===== src/rtl/microbot_nav_ctrl.sv =====
`default_nettype none
// =============================================================================
// microbot_nav_ctrl: debounced obstacle sensors driving a motion FSM with
// brake dead-time, turn dwell, reverse escape and PWM motor drive. Rev 1.0
// =============================================================================
module microbot_nav_ctrl #(
  parameter int PWM_BITS        = 8,
  parameter int DEBOUNCE_CYCLES = 4,
  parameter int DEAD_CYCLES     = 16,
  parameter int TURN_CYCLES     = 256,
  parameter int REVERSE_CYCLES  = 512
) (
  input  logic                clk,
  input  logic                rst_n,
  input  logic                ena,
  input  logic [2:0]          sensors,
  input  logic [PWM_BITS-1:0] speed,
  output logic [1:0]          motor_a,
  output logic [1:0]          motor_b,
  output logic [2:0]          state_o,
  output logic                busy
);

  typedef enum logic [2:0] {
    S_STANDBY = 3'd0,
    S_FWD     = 3'd1,
    S_RIGHT   = 3'd2,
    S_LEFT    = 3'd3,
    S_REV     = 3'd4,
    S_DEAD    = 3'd5
  } state_t;

  localparam int DBW     = $clog2(DEBOUNCE_CYCLES + 1);
  localparam int CNT_MAX = (TURN_CYCLES > REVERSE_CYCLES)
                         ? ((TURN_CYCLES > DEAD_CYCLES) ? TURN_CYCLES : DEAD_CYCLES)
                         : ((REVERSE_CYCLES > DEAD_CYCLES) ? REVERSE_CYCLES : DEAD_CYCLES);
  localparam int CW      = $clog2(CNT_MAX + 1);

  localparam logic [DBW-1:0] c_db_last   = DBW'(DEBOUNCE_CYCLES - 1);
  localparam logic [CW-1:0]  c_turn_last = CW'(TURN_CYCLES - 1);
  localparam logic [CW-1:0]  c_turn_full = CW'(TURN_CYCLES);
  localparam logic [CW-1:0]  c_rev_last  = CW'(REVERSE_CYCLES - 1);
  localparam logic [CW-1:0]  c_dead_last = CW'(DEAD_CYCLES - 1);

  logic [2:0]     sync1_q, sync2_q, filt_q;
  logic [DBW-1:0] db_cnt_q [3];

  always_ff @(posedge clk or negedge rst_n) begin
    if (!rst_n) begin
      sync1_q <= '0;
      sync2_q <= '0;
      filt_q  <= '0;
      for (int i = 0; i < 3; i++) db_cnt_q[i] <= '0;
    end else begin
      sync1_q <= sensors;
      sync2_q <= sync1_q;
      for (int i = 0; i < 3; i++) begin
        if (sync2_q[i] == filt_q[i]) begin
          db_cnt_q[i] <= '0;
        end else if (db_cnt_q[i] == c_db_last) begin
          db_cnt_q[i] <= '0;
          filt_q[i]   <= sync2_q[i];
        end else begin
          db_cnt_q[i] <= db_cnt_q[i] + DBW'(1);
        end
      end
    end
  end

  state_t w_req;
  always_comb begin
    w_req = S_FWD;
    case (filt_q)
      3'b001, 3'b101:         w_req = S_LEFT;
      3'b010, 3'b100, 3'b110: w_req = S_RIGHT;
      3'b111:                 w_req = S_REV;
      default:                w_req = S_FWD;
    endcase
  end

  state_t        state_q, target_q, prev_q;
  logic          tgt_req_q, busy_q;
  logic [CW-1:0] cnt_q;
  state_t        w_exit;

  // A request-driven brake may fall back to the pre-brake state if the request reverted.
  assign w_exit = (tgt_req_q && (w_req == prev_q)) ? prev_q : target_q;

  always_ff @(posedge clk or negedge rst_n) begin
    if (!rst_n) begin
      state_q   <= S_STANDBY;
      target_q  <= S_STANDBY;
      prev_q    <= S_STANDBY;
      tgt_req_q <= 1'b0;
      cnt_q     <= '0;
      busy_q    <= 1'b0;
    end else if (!ena) begin
      state_q   <= S_STANDBY;
      target_q  <= S_STANDBY;
      tgt_req_q <= 1'b0;
      cnt_q     <= '0;
      busy_q    <= 1'b0;
    end else begin
      case (state_q)
        S_STANDBY: begin
          state_q <= w_req;
          cnt_q   <= '0;
          busy_q  <= (w_req != S_FWD);
        end
        S_FWD: begin
          if (w_req != S_FWD) begin
            state_q   <= S_DEAD;
            target_q  <= w_req;
            prev_q    <= S_FWD;
            tgt_req_q <= 1'b1;
            cnt_q     <= '0;
            busy_q    <= 1'b1;
          end
        end
        S_RIGHT, S_LEFT: begin
          if ((cnt_q >= c_turn_last) && (w_req != state_q)) begin
            state_q   <= S_DEAD;
            target_q  <= w_req;
            prev_q    <= state_q;
            tgt_req_q <= 1'b1;
            cnt_q     <= '0;
            busy_q    <= 1'b1;
          end else begin
            if (cnt_q != c_turn_full) cnt_q <= cnt_q + CW'(1);
            busy_q <= (cnt_q < c_turn_last);
          end
        end
        S_REV: begin
          if (cnt_q == c_rev_last) begin
            state_q   <= S_DEAD;
            target_q  <= S_RIGHT;
            prev_q    <= S_REV;
            tgt_req_q <= 1'b0;
            cnt_q     <= '0;
            busy_q    <= 1'b1;
          end else begin
            cnt_q <= cnt_q + CW'(1);
          end
        end
        S_DEAD: begin
          if (cnt_q == c_dead_last) begin
            state_q <= w_exit;
            cnt_q   <= '0;
            busy_q  <= (w_exit != S_FWD);
          end else begin
            cnt_q <= cnt_q + CW'(1);
          end
        end
        default: begin
          state_q <= S_STANDBY;
          cnt_q   <= '0;
          busy_q  <= 1'b0;
        end
      endcase
    end
  end

  logic [PWM_BITS-1:0] pwm_cnt_q, w_duty;
  logic [1:0]          w_dir_a, w_dir_b, motor_a_q, motor_b_q;
  logic                w_pwm_on;

  // Direction codes are one-hot per motor, so fwd and rev can never be high together.
  always_comb begin
    w_duty  = '0;
    w_dir_a = 2'b00;
    w_dir_b = 2'b00;
    case (state_q)
      S_FWD:   begin w_duty = speed;      w_dir_a = 2'b10; w_dir_b = 2'b10; end
      S_RIGHT: begin w_duty = speed >> 1; w_dir_a = 2'b10; w_dir_b = 2'b01; end
      S_LEFT:  begin w_duty = speed >> 1; w_dir_a = 2'b01; w_dir_b = 2'b10; end
      S_REV:   begin w_duty = speed;      w_dir_a = 2'b01; w_dir_b = 2'b01; end
      default: begin w_duty = '0;         w_dir_a = 2'b00; w_dir_b = 2'b00; end
    endcase
  end

  assign w_pwm_on = (pwm_cnt_q < w_duty);

  always_ff @(posedge clk or negedge rst_n) begin
    if (!rst_n) begin
      pwm_cnt_q <= '0;
      motor_a_q <= 2'b00;
      motor_b_q <= 2'b00;
    end else begin
      pwm_cnt_q <= pwm_cnt_q + PWM_BITS'(1);
      motor_a_q <= w_dir_a & {2{w_pwm_on}};
      motor_b_q <= w_dir_b & {2{w_pwm_on}};
    end
  end

  assign motor_a = motor_a_q;
  assign motor_b = motor_b_q;
  assign state_o = state_q;
  assign busy    = busy_q;

endmodule
`default_nettype wire


===== config.mk =====
export PLATFORM = ihp-sg13g2
export DESIGN_NAME = microbot_nav_ctrl
export DESIGN_NICKNAME = d
export VERILOG_FILES = /design/src/rtl/microbot_nav_ctrl.sv
export SDC_FILE = /design/constraint.sdc
export NUM_CORES = 1
export LEC_CHECK = 0
export ABC_AREA = 1
export BUFFER_PORTS_ARGS = -buffer_cell sg13g2_buf_4
export CORE_ASPECT_RATIO = 1.25
export CORE_UTILIZATION = 30
export CTS_CLUSTER_DIAMETER = 80
export CTS_CLUSTER_SIZE = 8
export DETAILED_ROUTE_END_ITERATION = 12
export SETUP_SLACK_MARGIN = 0.3
export SYNTH_ARGS = -nofsm -noshare
export SYNTH_HDL_FRONTEND = slang
export SYNTH_SLANG_ARGS = --single-unit
export TNS_END_PERCENT = 100

===== constraint.sdc =====
create_clock -name clk -period 1.5 [get_ports clk]
set_input_delay 0.075 -clock clk [delete_from_list [all_inputs] [get_ports clk]]
set_output_delay 0.075 -clock clk [all_outputs]
set_load 0.005 [all_outputs]

## Yosys cells after proc, flatten, opt, wreduce, memory -nomap -nowiden

Index checks and enable logic that the tools add are counted.

- Multiplexer cells: 43
- Bitwise operators: 5
- Magnitude comparators: 3
- Equality and inequality tests: 33
- Reductions and logical operators: 20
- Add/sub/neg operators: 5

Operator list:

| operator | count |
|---|---|
| 10-bit two-way mux | 6 |
| 3-bit two-way mux | 19 |
| 10-bit case mux with 4 select lines | 1 |
| 3-bit case mux with 3 select lines | 3 |
| 3-bit by 2-bit == test with 1-bit output, second input constant | 6 |
| 3-bit == test, second input constant | 6 |
| 8-bit case mux with 2 select lines | 1 |
| 3-bit case mux with 5 select lines | 1 |
| 2-bit OR reduction | 7 |
| 10-bit by 1-bit adder with 10-bit output, second input constant | 1 |
| 10-bit by 4-bit == test with 1-bit output, second input constant | 1 |
| 10-bit by 9-bit == test with 1-bit output, second input constant | 1 |
| 10-bit by 8-bit >= comparator with 1-bit output, second input constant | 1 |
| 10-bit by 8-bit less-than comparator with 1-bit output, second input constant | 1 |
| 10-bit by 9-bit != test with 1-bit output, second input constant | 1 |
| 3-bit by 1-bit adder with 3-bit output, second input constant | 3 |
| 3-bit != test, second input constant | 3 |
| 8-bit by 1-bit adder with 8-bit output, second input constant | 1 |
| 8-bit less-than comparator | 1 |
| 1-bit two-way mux | 8 |
| 4-bit by 2-bit != test with 1-bit output, second input constant | 2 |
| 2-bit case mux with 2 select lines | 2 |
| 2-bit AND reduction | 4 |
| 4-bit AND reduction | 2 |
| other kinds (18) | 27 |

- Output and inout bits: 8
- Register bits after elaboration: 51

## Depth between registers and ports, before layout

Gate-level depths: netlist of the first run.

- Word-level depth: 10
- Depth in mapped cells: 16
- Gate-level depth less buffers: 15

## Least setup slack after synthesis of the first run

Ideal clock, no wire load.

- Path type: flip-flop to flip-flop
- Start: register filt_q[0]
- End: register cnt_q[3]
- Buffers on the path: 1
- Data required time: 1.370 ns
- Clock period less this slack: 1.369 ns
- Cell stages (with the launch flop): 11
- Arrival time: 1.239 ns
- Path slack: 0.131 ns
- Path through: dfrbpq_1 -> nand3_1 -> buf_4 -> nand2_2 -> xnor2_1 -> nand3_1 -> nand2_1 -> nand2_2 -> o21ai_1 -> nand2_2 -> o21ai_1

- Cells in the longest elaborated chain, start to end: 8

Ends and longest elaborated chain:

| element | RTL line | RTL |
|---|---|---|
| start: declaration | 45 | `logic [2:0] sync1_q, sync2_q, filt_q;` |
| start signal: indexed assignment | 62 | `filt_q[i] <= sync2_q[i];` |
| 3-bit by 2-bit == test with 1-bit output, or another cell as far along | 73 | `case (filt_q)` |
| 3-bit OR reduction or 2-bit OR reduction (tied branches) | 73 |  |
| 3-bit case mux with 3 select lines (*) | 73 |  |
| 3-bit != test | 121 | `if ((cnt_q >= c_turn_last) && (w_req != state_q)) begin` |
| 1-bit logical AND | 121 |  |
| 10-bit two-way mux | 121 |  |
| 10-bit case mux with 4 select lines | 104 | `case (state_q)` |
| 10-bit two-way mux | 97 | `end else if (!ena) begin` |
| end signal: assignment | 129 | `if (cnt_q != c_turn_full) cnt_q <= cnt_q + CW'(1);` |
| end signal: assignment | 142 | `cnt_q <= cnt_q + CW'(1);` |
| end signal: assignment | 151 | `cnt_q <= cnt_q + CW'(1);` |
| end: declaration | 83 | `logic [CW-1:0] cnt_q;` |

Mark *: on every way between the ends. The rest lies on a longest branch, timed or not.
A chain may end at the register's enable or synchronous reset.

## Final worst setup path of the first run

- Start: register cnt_q[2]
- End: register target_q[1]

- Cells in the longest elaborated chain, start to end: 4

Ends and longest elaborated chain:

| element | RTL line | RTL |
|---|---|---|
| 10-bit by 8-bit >= comparator with 1-bit output | 121 |  |
| 1-bit logical AND | 121 |  |
| 3-bit by 2-bit != test with 1-bit output (no line) | n/a |  |
| 4-bit AND reduction (no line) (*) | n/a |  |
| end signal: assignment | 113 | `target_q <= w_req;` |
| end signal: assignment | 123 | `target_q <= w_req;` |
| end: declaration | 81 | `state_t state_q, target_q, prev_q;` |

Marked as above.

==> flow_summary.ini, run 1 <==
[critical_path]
required_ns = 1.55
cp_data_arrival_time_ns = 1.44
startpoint_type = flip-flop
end_kind = flip-flop
critPathKind = reg2reg
worstPathMaxFanout = 7

[layout]
layout_commonest_cell = buf_1
fin_util = 0.392
fin_nets = 448
syn_to_final_growth_pct = 28.0
final_cell_mix = 60 x buf_1, 43 x nand2_1, 41 x dfrbpq_1
diodes = 0
final_area_mm2 = 0.00621
fill_cells = 997
final_layout_size_suffix_gt1_frac = 0.246

[synth]
synth-seq-cells = 51
seq_area_frac_synth = 0.515
synth_cell_types = 23
postSynthAreaPerCell_um2 = 14.7
syn_nets = 343
yosysWarnings = 1
synth_area_mm2 = 0.00485
syn_inst = 329

[power_and_ir_drop]
power.density_mw_per_mm2 = 780
ir_drop_mv = 9.54
finalPower_mw = 4.84
p_leak_nw = 636

[grt]
grt_usage = 0.0480
antenna_found_initial = 0
grt_pass1_vias = 2397
grt_pass1_wl_mm = 14.3
grt_max_degree = 9
overflow = 0

[route]
firstDrtPassIters = 4
postRouteWirelength_mm = 9.00
num_vias = 2489
drt-initial-drc-count = 178
drc = 0
viasPerCell = 5.67
antenna_left = 0
wire_per_inst_um = 20.5

[timing]
rsz0062_at_grt = yes
fin_worst_skew_ns = 0.00350
worst_pin_slew_ns = 0.215
max_freq_mhz = 717
slew_headroom = 0.914
hold_viol_final = 0
drv_fanout = 0
setup_viol = 0
min_period_ns = 1.39
period_share = 0.930
final_max_slew_viol_count = 0

[placement]
place_area_mm2 = 0.00533
place_hpwl_mm = 6.31
gp_congestion = 0.468
io_buffers = 21

[outcome]
status = finished, final reports clean

[floorplan]
die_h_um = 177
ios = 22
n_tap_cell = 0
num_rows = 37
dieArea_mm2 = 0.0264
die_w_um = 149
core_area_mm2 = 0.0158
start_util = 0.306

[flow_run]
cap_violations = 0

[clock_network]
clockBufferDepth = 2
cts_buffers = 9
cts_tree = built
path_clk_slew_ns = 0.03
numClockSinks = 51
clock_latency_ns = 0.18
htree_levels = 3
root_buffer = buf_8

[worst_hold_path]
hold_class = in2reg
report_power, final:
part / internal (mW) / switching [mW] / total (mW)
registers: 2.22 / 0.110 / 2.33
logic: 0.779 / 0.934 / 1.71
clock network: 0.466 / 0.332 / 0.799
total: 3.47 / 1.38 / 4.84
synthesized netlist by cell type:
cell / n / area (µm²)
a21oi_1: 13 / 118
inv_1: 40 / 218
buf_1: 1 / 7.26
nor2_1: 36 / 261
nand2_1: 66 / 479
and2_1: 2 / 18.1
nand2b_1: 8 / 72.6
buf_4: 2 / 29.0
inv_2: 3 / 21.8
nand2_2: 6 / 65.3
o21ai_1: 24 / 218
nor2b_1: 7 / 63.5
nor3_1: 13 / 118
nor4_2: 1 / 21.8
a22oi_1: 5 / 54.2
nor2_2: 1 / 10.9
xnor2_1: 13 / 189
nand4_1: 4 / 43.5
buf_2: 1 / 9.07
nand3_1: 23 / 209
dfrbpq_1: 51 / 2500
nor4_1: 1 / 10.9
xor2_1: 8 / 116
registers in the layout, indices dropped and copies added (netlist names):
register,count
prev_q,3
tgt_req_q,1
motor_b,2
sync1_q,3
pwm_cnt_q,8
cnt_q,10
motor_a,2
target_q,3
busy,1
db_cnt_q,9
state_o,3
filt_q,3
sync2_q,3
path summary, 6_finish.rpt:
kind	start	end	slack (ns)	cells past startpoint
setup / recovery	cnt_q[2]	target_q[1]	0.11	12
hold reg to reg	sync1_q[0]	sync2_q[0]	0.19	0
max in group asynchronous	rst_n	cnt_q[7]	0.94	3
setup reg to reg	cnt_q[2]	target_q[1]	0.11	12
min in group asynchronous	rst_n	filt_q[0]	0.12	1
hold / removal	ena	state_o[2]	0.1	3
critical path: stages (launching register included):
cell and delay, ns:
dfrbpq_2 0.21, inv_4 0.03, nor4_2 0.17, nand3_1 0.13, buf_1 0.10, nor2_2 0.07
nand2_2 0.09, a21oi_2 0.08, nand2_2 0.06, nor2_2 0.09, buf_8 0.11, o21ai_1 0.06
o21ai_1 0.05
layer usage:
metal   up-vias  GRT usage  wire [µm]
Metal4        2          0        314
Metal2     1105      0.130       5260
Metal3       66     0.0687       3390
Metal5        -          0         27
Metal1     1316          -          -
metrics by stage:
step                      TNS, ns  hold WS, ns  setup WS (ns)  cells
final                           0       0.0970          0.106    439
after global routing      -0.0119       0.0920        -0.0119    439
after CTS                       0       0.0844          0.145    425
after detailed placement        0        0.169         0.0758    368
after global placement          0        0.169         0.0987    368
after floorplan                 0        0.107          0.146    329
cell families (layout without fill, tap and decap cells):
kind of cell	count (synthesis)	count (layout)	synth area share
flip-flops	51	51	0.515
buffers and inverters	47	157	0.0587
XOR/XNOR	21	21	0.0628
AND/OR/NAND/NOR	168	168	0.283
AO/OA/AOI/OAI	42	42	0.0804
what timing repair did:
item / 4_1_cts / 5_1_grt
resized for setup: 31 / 16
hold buffers: 3 / 0
pin swaps: 24 / 14
endpoints found under the hold margin: 3 / 0
setup buffers: 38 / 14
endpoints found under the setup margin: 25 / 25
area by class of cell:
| class | count | area (µm²) | area share |
|---|---|---|---|
| Inverter | 43 | 265 | 0.0427 |
| Multi-Input combinational cell | 231 | 2210 | 0.355 |
| Sequential cell | 51 | 2520 | 0.405 |
| Clock buffer | 11 | 227 | 0.0365 |
| Timing Repair Buffer | 98 | 969 | 0.156 |
| Clock inverter | 5 | 27.2 | 0.00438 |
(Power assumes the default switching activity.)
==> run 2: changes to the inputs <==
--- a/config.mk
+++ b/config.mk
@@ -7,7 +7,7 @@
 export LEC_CHECK = 0
 export ABC_AREA = 1
 export BUFFER_PORTS_ARGS = -buffer_cell sg13g2_buf_4
-export CORE_ASPECT_RATIO = 1.25
+export CORE_ASPECT_RATIO = 0.7
 export CORE_UTILIZATION = 30
 export CTS_CLUSTER_DIAMETER = 80
 export CTS_CLUSTER_SIZE = 8
==> flow_summary.ini, run 2 (synthesized netlist as in run 1, its figures left out) <==
[outcome]
status = finished, final reports clean

[timing]
fin_ws_ns = 0.0361
max_freq_mhz = 683
worst_pin_slew_ns = 0.230
finalSetupTns_ns = 0
final_max_slew_viol_count = 0
hold_viol_final = 0
min_period_ns = 1.46
setup_viol = 0
slew_headroom = 0.908
period_share = 0.976
fin_worst_skew_ns = 0.00471
drv_fanout = 0
rsz0062_at_grt = yes

[placement]
io_buffers = 21
place_area_mm2 = 0.00533
preCtsSetupSlack_ns = -0.00388
gp_congestion = 0.489
place_hpwl_mm = 6.31

[power_and_ir_drop]
clkPwrFrac = 0.165
p_sw_frac = 0.292
power.density_mw_per_mm2 = 788
ir_drop_mv = 15.5
p_sw_mw = 1.45
finalPower_mw = 4.95
p_int_mw = 3.50
combPwrFrac = 0.363
pwr-share-seq = 0.472
p_leak_nw = 607

[grt]
grt_pass1_wl_mm = 14.2
grt_max_degree = 9
grt_usage = 0.0469
overflow = 0
antenna_found_initial = 0
grt_pass1_vias = 2438

[flow_run]
cap_violations = 0

[floorplan]
die_h_um = 141
num_rows = 27
n_tap_cell = 0
start_util = 0.313
die_w_um = 187
ios = 22
dieArea_mm2 = 0.0264
core_area_mm2 = 0.0155

[route]
num_vias = 2457
drc = 0
postRouteWirelength_mm = 9.13
wire_per_inst_um = 20.6
firstDrtPassIters = 4
viasPerCell = 5.55
drt-initial-drc-count = 122
antenna_left = 0

[clock_network]
path_clk_slew_ns = 0.03
cts_tree = built
htree_levels = 3
clock_latency_ns = 0.18
numClockSinks = 51
clockBufferDepth = 2
root_buffer = buf_8
cts_buffers = 9

[layout]
final_layout_size_suffix_gt1_frac = 0.262
largest_reg_flops = 10
top_regs = cnt_q x10, db_cnt_q x9, pwm_cnt_q x8
layout_commonest_cell = buf_1
fill_cells = 998
fin_util = 0.406
final_cell_mix = 65 x buf_1, 40 x inv_1, 40 x dfrbpq_1
final_area_mm2 = 0.00628
top_register = cnt_q
syn_to_final_growth_pct = 29.4
diodes = 0
fin_nets = 452

[critical_path]
cpMostUsedCell = nand2_2
cpPeakStageDelay_ns = 0.20
cp_data_arrival_time_ns = 1.51
required_ns = 1.55
end_kind = flip-flop
critPathKind = reg2reg
worstPathMaxFanout = 6
startpoint_type = flip-flop
crit_path_cell_trace = nand3_1 -> buf_2 -> xor2_1 -> nand3_1 -> nand2_2 -> nand2_2 -> o21ai_1 -> buf_2 -> nand2_2 -> o21ai_1
cpMaxStageDelayCell = dfrbpq_2

[worst_hold_path]
hold_class = in2reg
## run 2: layout make-up
class                      count  area (µm²)  area share
inverter                      43         259      0.0413
multi-input combinational    231        2240       0.357
clock buffer                  11         227      0.0361
clock inverter                 5        27.2     0.00433
timing repair buffer         102        1010       0.160
sequential                    51        2520       0.401
## run 2: path summary, 6_finish.rpt
kind / slack [ns] / endpoint / depth (start not counted) / startpoint
worst max register to register: 0.04 / cnt_q[9] / 10 / filt_q[0]
worst max-delay path: 0.04 / cnt_q[9] / 10 / filt_q[0]
worst min register to register: 0.19 / sync2_q[1] / 0 / sync1_q[1]
max in group asynchronous: 0.93 / motor_a[0] / 3 / rst_n
min in group asynchronous: 0.11 / cnt_q[8] / 1 / rst_n
worst min-delay path: 0.1 / state_o[0] / 3 / ena
## run 2: critical path, delay by kind of cell (launching register included)
kind                   cells  cell delay (ns)
AND/OR/NAND/NOR            5             0.55
buffers and inverters      2             0.27
AO/OA/AOI/OAI              2             0.24
flip-flops                 1             0.20
XOR/XNOR                   1             0.09
## run 2: through the flow
stage	hold slack [ns]	std cells
after floorplan	0.107	329
after global placement	0.167	371
after detailed placement	0.168	371
after CTS	0.0792	427
after global routing	0.0925	443
final	0.0985	443
## run 2: what timing repair did
action	CTS	global route
setup buffers	37	16
gates cloned	0	0
setup endpoints to repair	25	25
gates resized for setup	23	39
pin swaps	16	24
hold buffers	3	0
endpoints found under the hold margin	3	0
## run 2: power groups by stage
stage	Clock, mW	Sequential, mW	Combinational, mW
after floorplan	0	2.33	0.950
after global placement	0	2.35	1.29
after detailed placement	0	2.36	1.30
after CTS	0.839	2.34	1.57
after global routing	0.890	2.36	1.97
final	0.815	2.34	1.80
## run 2: metal layers
metal,GRT usage,wire (µm),up-vias
Metal5,0,0,-
Metal4,0.00136,330,0
Metal3,0.0827,4340,61
Metal2,0.106,4450,1075
Metal1,-,-,1321
==> run 3: changes to the inputs <==
--- a/config.mk
+++ b/config.mk
@@ -5,8 +5,9 @@
 export SDC_FILE = /design/constraint.sdc
 export NUM_CORES = 1
 export LEC_CHECK = 0
-export ABC_AREA = 1
+export ABC_AREA = 0
 export BUFFER_PORTS_ARGS = -buffer_cell sg13g2_buf_4
+export CAP_MARGIN = 40
 export CORE_ASPECT_RATIO = 0.7
 export CORE_UTILIZATION = 30
 export CTS_CLUSTER_DIAMETER = 80
==> flow_summary.ini, run 3 <==
[outcome]
status = finished, final reports clean

[power_and_ir_drop]
ir_drop_mv = 10.7
p_leak_nw = 648
p_sw_mw = 1.82
finalPower_mw = 5.73
power.density_mw_per_mm2 = 854
pwr-share-seq = 0.425
clkPwrFrac = 0.138
combPwrFrac = 0.437
p_int_mw = 3.91
p_sw_frac = 0.318

[route]
postRouteWirelength_mm = 10.9
antenna_left = 0
drt-initial-drc-count = 148
num_vias = 2752
wl_metal4_um = 376
viasPerCell = 6.12
dr_wl_metal3_mm = 5.08
dr.max_layer_used = Metal5
firstDrtPassIters = 4
wire_per_inst_um = 24.2
drc = 0
wl_metal2_mm = 5.43

[floorplan]
n_tap_cell = 0
core_area_mm2 = 0.0165
num_rows = 28
die_h_um = 144
die_w_um = 191
dieArea_mm2 = 0.0276
ios = 22
start_util = 0.311

[timing]
min_period_ns = 1.39
period_share = 0.925
max_freq_mhz = 721
fin_worst_skew_ns = 0.00476
setup_viol = 0
rsz0062_at_grt = yes
whs_ns = 0.0936
worst_pin_slew_ns = 0.277
drv_fanout = 0
hold_viol_final = 0
slew_headroom = 0.890
final_max_slew_viol_count = 0

[clock_network]
clockBufferDepth = 2
path_clk_slew_ns = 0.03
numClockSinks = 51
root_buffer = buf_8
htree_levels = 3
cts_tree = built
cts_buffers = 9
clock_latency_ns = 0.18

[grt]
grt_max_degree = 9
grt_usage = 0.0522
overflow = 0
grt_pass1_vias = 2783
grt_pass1_wl_mm = 16.9
antenna_found_initial = 0

[worst_hold_path]
min_to = state_o[1]
hold_start = ena
min_path_cells = 3
hold_class = in2reg

[critical_path]
r2r_start = filt_q[0]
r2r_end = cnt_q[4]
end_kind = flip-flop
cp_data_arrival_time_ns = 1.40
required_ns = 1.51
worstPathMaxFanout = 5
reg2regPathDepth = 10
startpoint_type = flip-flop
critPathKind = reg2reg
reg2reg_slack_ns = 0.11

[layout]
fin_util = 0.408
diodes = 0
largest_reg_flops = 10
final_cell_mix = 67 x buf_1, 38 x o21ai_1, 37 x dfrbpq_1
syn_to_final_growth_pct = 30.9
final_layout_size_suffix_gt1_frac = 0.251
fin_nets = 461
layout_commonest_cell = buf_1
top_register = cnt_q
top_regs = cnt_q x10, db_cnt_q x9, pwm_cnt_q x8

[synth]
yosysMostFrequentCell = dfrbpq_1
yosysWarnings = 1
synth_flop_cell = dfrbpq_1
syn_inst = 333
postSynthAreaPerCell_um2 = 15.4
synth.area.top_cells = dfrbpq_1 49%, o21ai_1 6.7%, nor2_1 5.1%
synth_area_mm2 = 0.00513
synth_cell_types = 30
syn_nets = 347
synth_top_cell_by_area = dfrbpq_1
synth_common_cells = 51 x dfrbpq_1, 38 x o21ai_1, 36 x nor2_1, 33 x nand2_1, 21 x a21oi_1
synth-seq-cells = 51
seq_area_frac_synth = 0.487
yosysTopAreaCellShare = 0.487

[flow_run]
cap_violations = 0

[placement]
io_buffers = 21
gp_congestion = 0.484
place_hpwl_mm = 7.39
run 3: logic make-up (layout without fill, tap and decap cells):
family / after synthesis / in the layout / share of synthesized area
AO/OA/AOI/OAI: 79 / 79 / 0.151
buffers and inverters: 27 / 144 / 0.0372
flip-flops: 51 / 51 / 0.487
AND/OR/NAND/NOR: 155 / 155 / 0.263
XOR/XNOR: 18 / 18 / 0.0510
multiplexers: 3 / 3 / 0.0106
run 3: timing repair:
item	4_1_cts	5_1_grt
hold buffers	3	0
endpoints found under the hold margin	3	0
resized for setup	39	21
pin swaps	47	34
setup buffers	41	16
setup endpoints to repair	25	25
run 3: worst max-delay path: stages, from the launching register on:
cell	delay, ns
dfrbpq_2	0.22
buf_2	0.09
nor2b_1	0.11
a22oi_1	0.12
a21oi_2	0.12
buf_1	0.08
buf_1	0.06
buf_1	0.06
buf_2	0.08
o21ai_1	0.08
a221oi_1	0.20
run 3: worst max-delay path by stage:
stage,from,end,slack [ns],cells after the start
2_1_floorplan,cnt_q[2],cnt_q[1],0.19,7
3_3_place_gp,cnt_q[6],prev_q[2],-0.02,7
3_5_place_dp,cnt_q[6],prev_q[2],-0.03,7
4_1_cts,cnt_q[1],cnt_q[8],0.21,8
5_1_grt,filt_q[0],cnt_q[4],0.02,10
6_report,filt_q[0],cnt_q[4],0.11,10
run 3: cell type report:
cell class                      count  area (µm²)
Clock buffer                        9         212
Clock inverter                      5        27.2
Fill cell                        1021        9750
Inverter                           14        78.0
Multi-Input combinational cell    255        2680
Sequential cell                    51        2520
Timing Repair Buffer              116        1190
run 3: layer usage:
metal / vias up / track usage
Metal1: 1428 / -
Metal2: 1234 / 0.119
Metal3: 88 / 0.0919
Metal4: 2 / 0
Metal5: - / 0
run 3: stage by stage:
stage          setup TNS (ns)  area (µm²)  setup slack [ns]  instances
5_1_grt                     0        6710            0.0192        450
4_1_cts                     0        6500             0.209        434
6_report                    0        6710             0.113        450
3_3_place_gp          -0.0171        5680           -0.0171        376
2_1_floorplan               0        5220             0.186        333
3_5_place_dp          -0.0810        5680           -0.0281        376
run 3: power by group through the flow:
stage	registers, mW	logic (mW)	clock network (mW)
finish	2.43	2.51	0.791
global route	2.47	2.73	0.862
CTS	2.42	2.20	0.813
detailed placement	2.43	1.77	0
global placement	2.43	1.75	0
floorplan	2.36	1.30	0
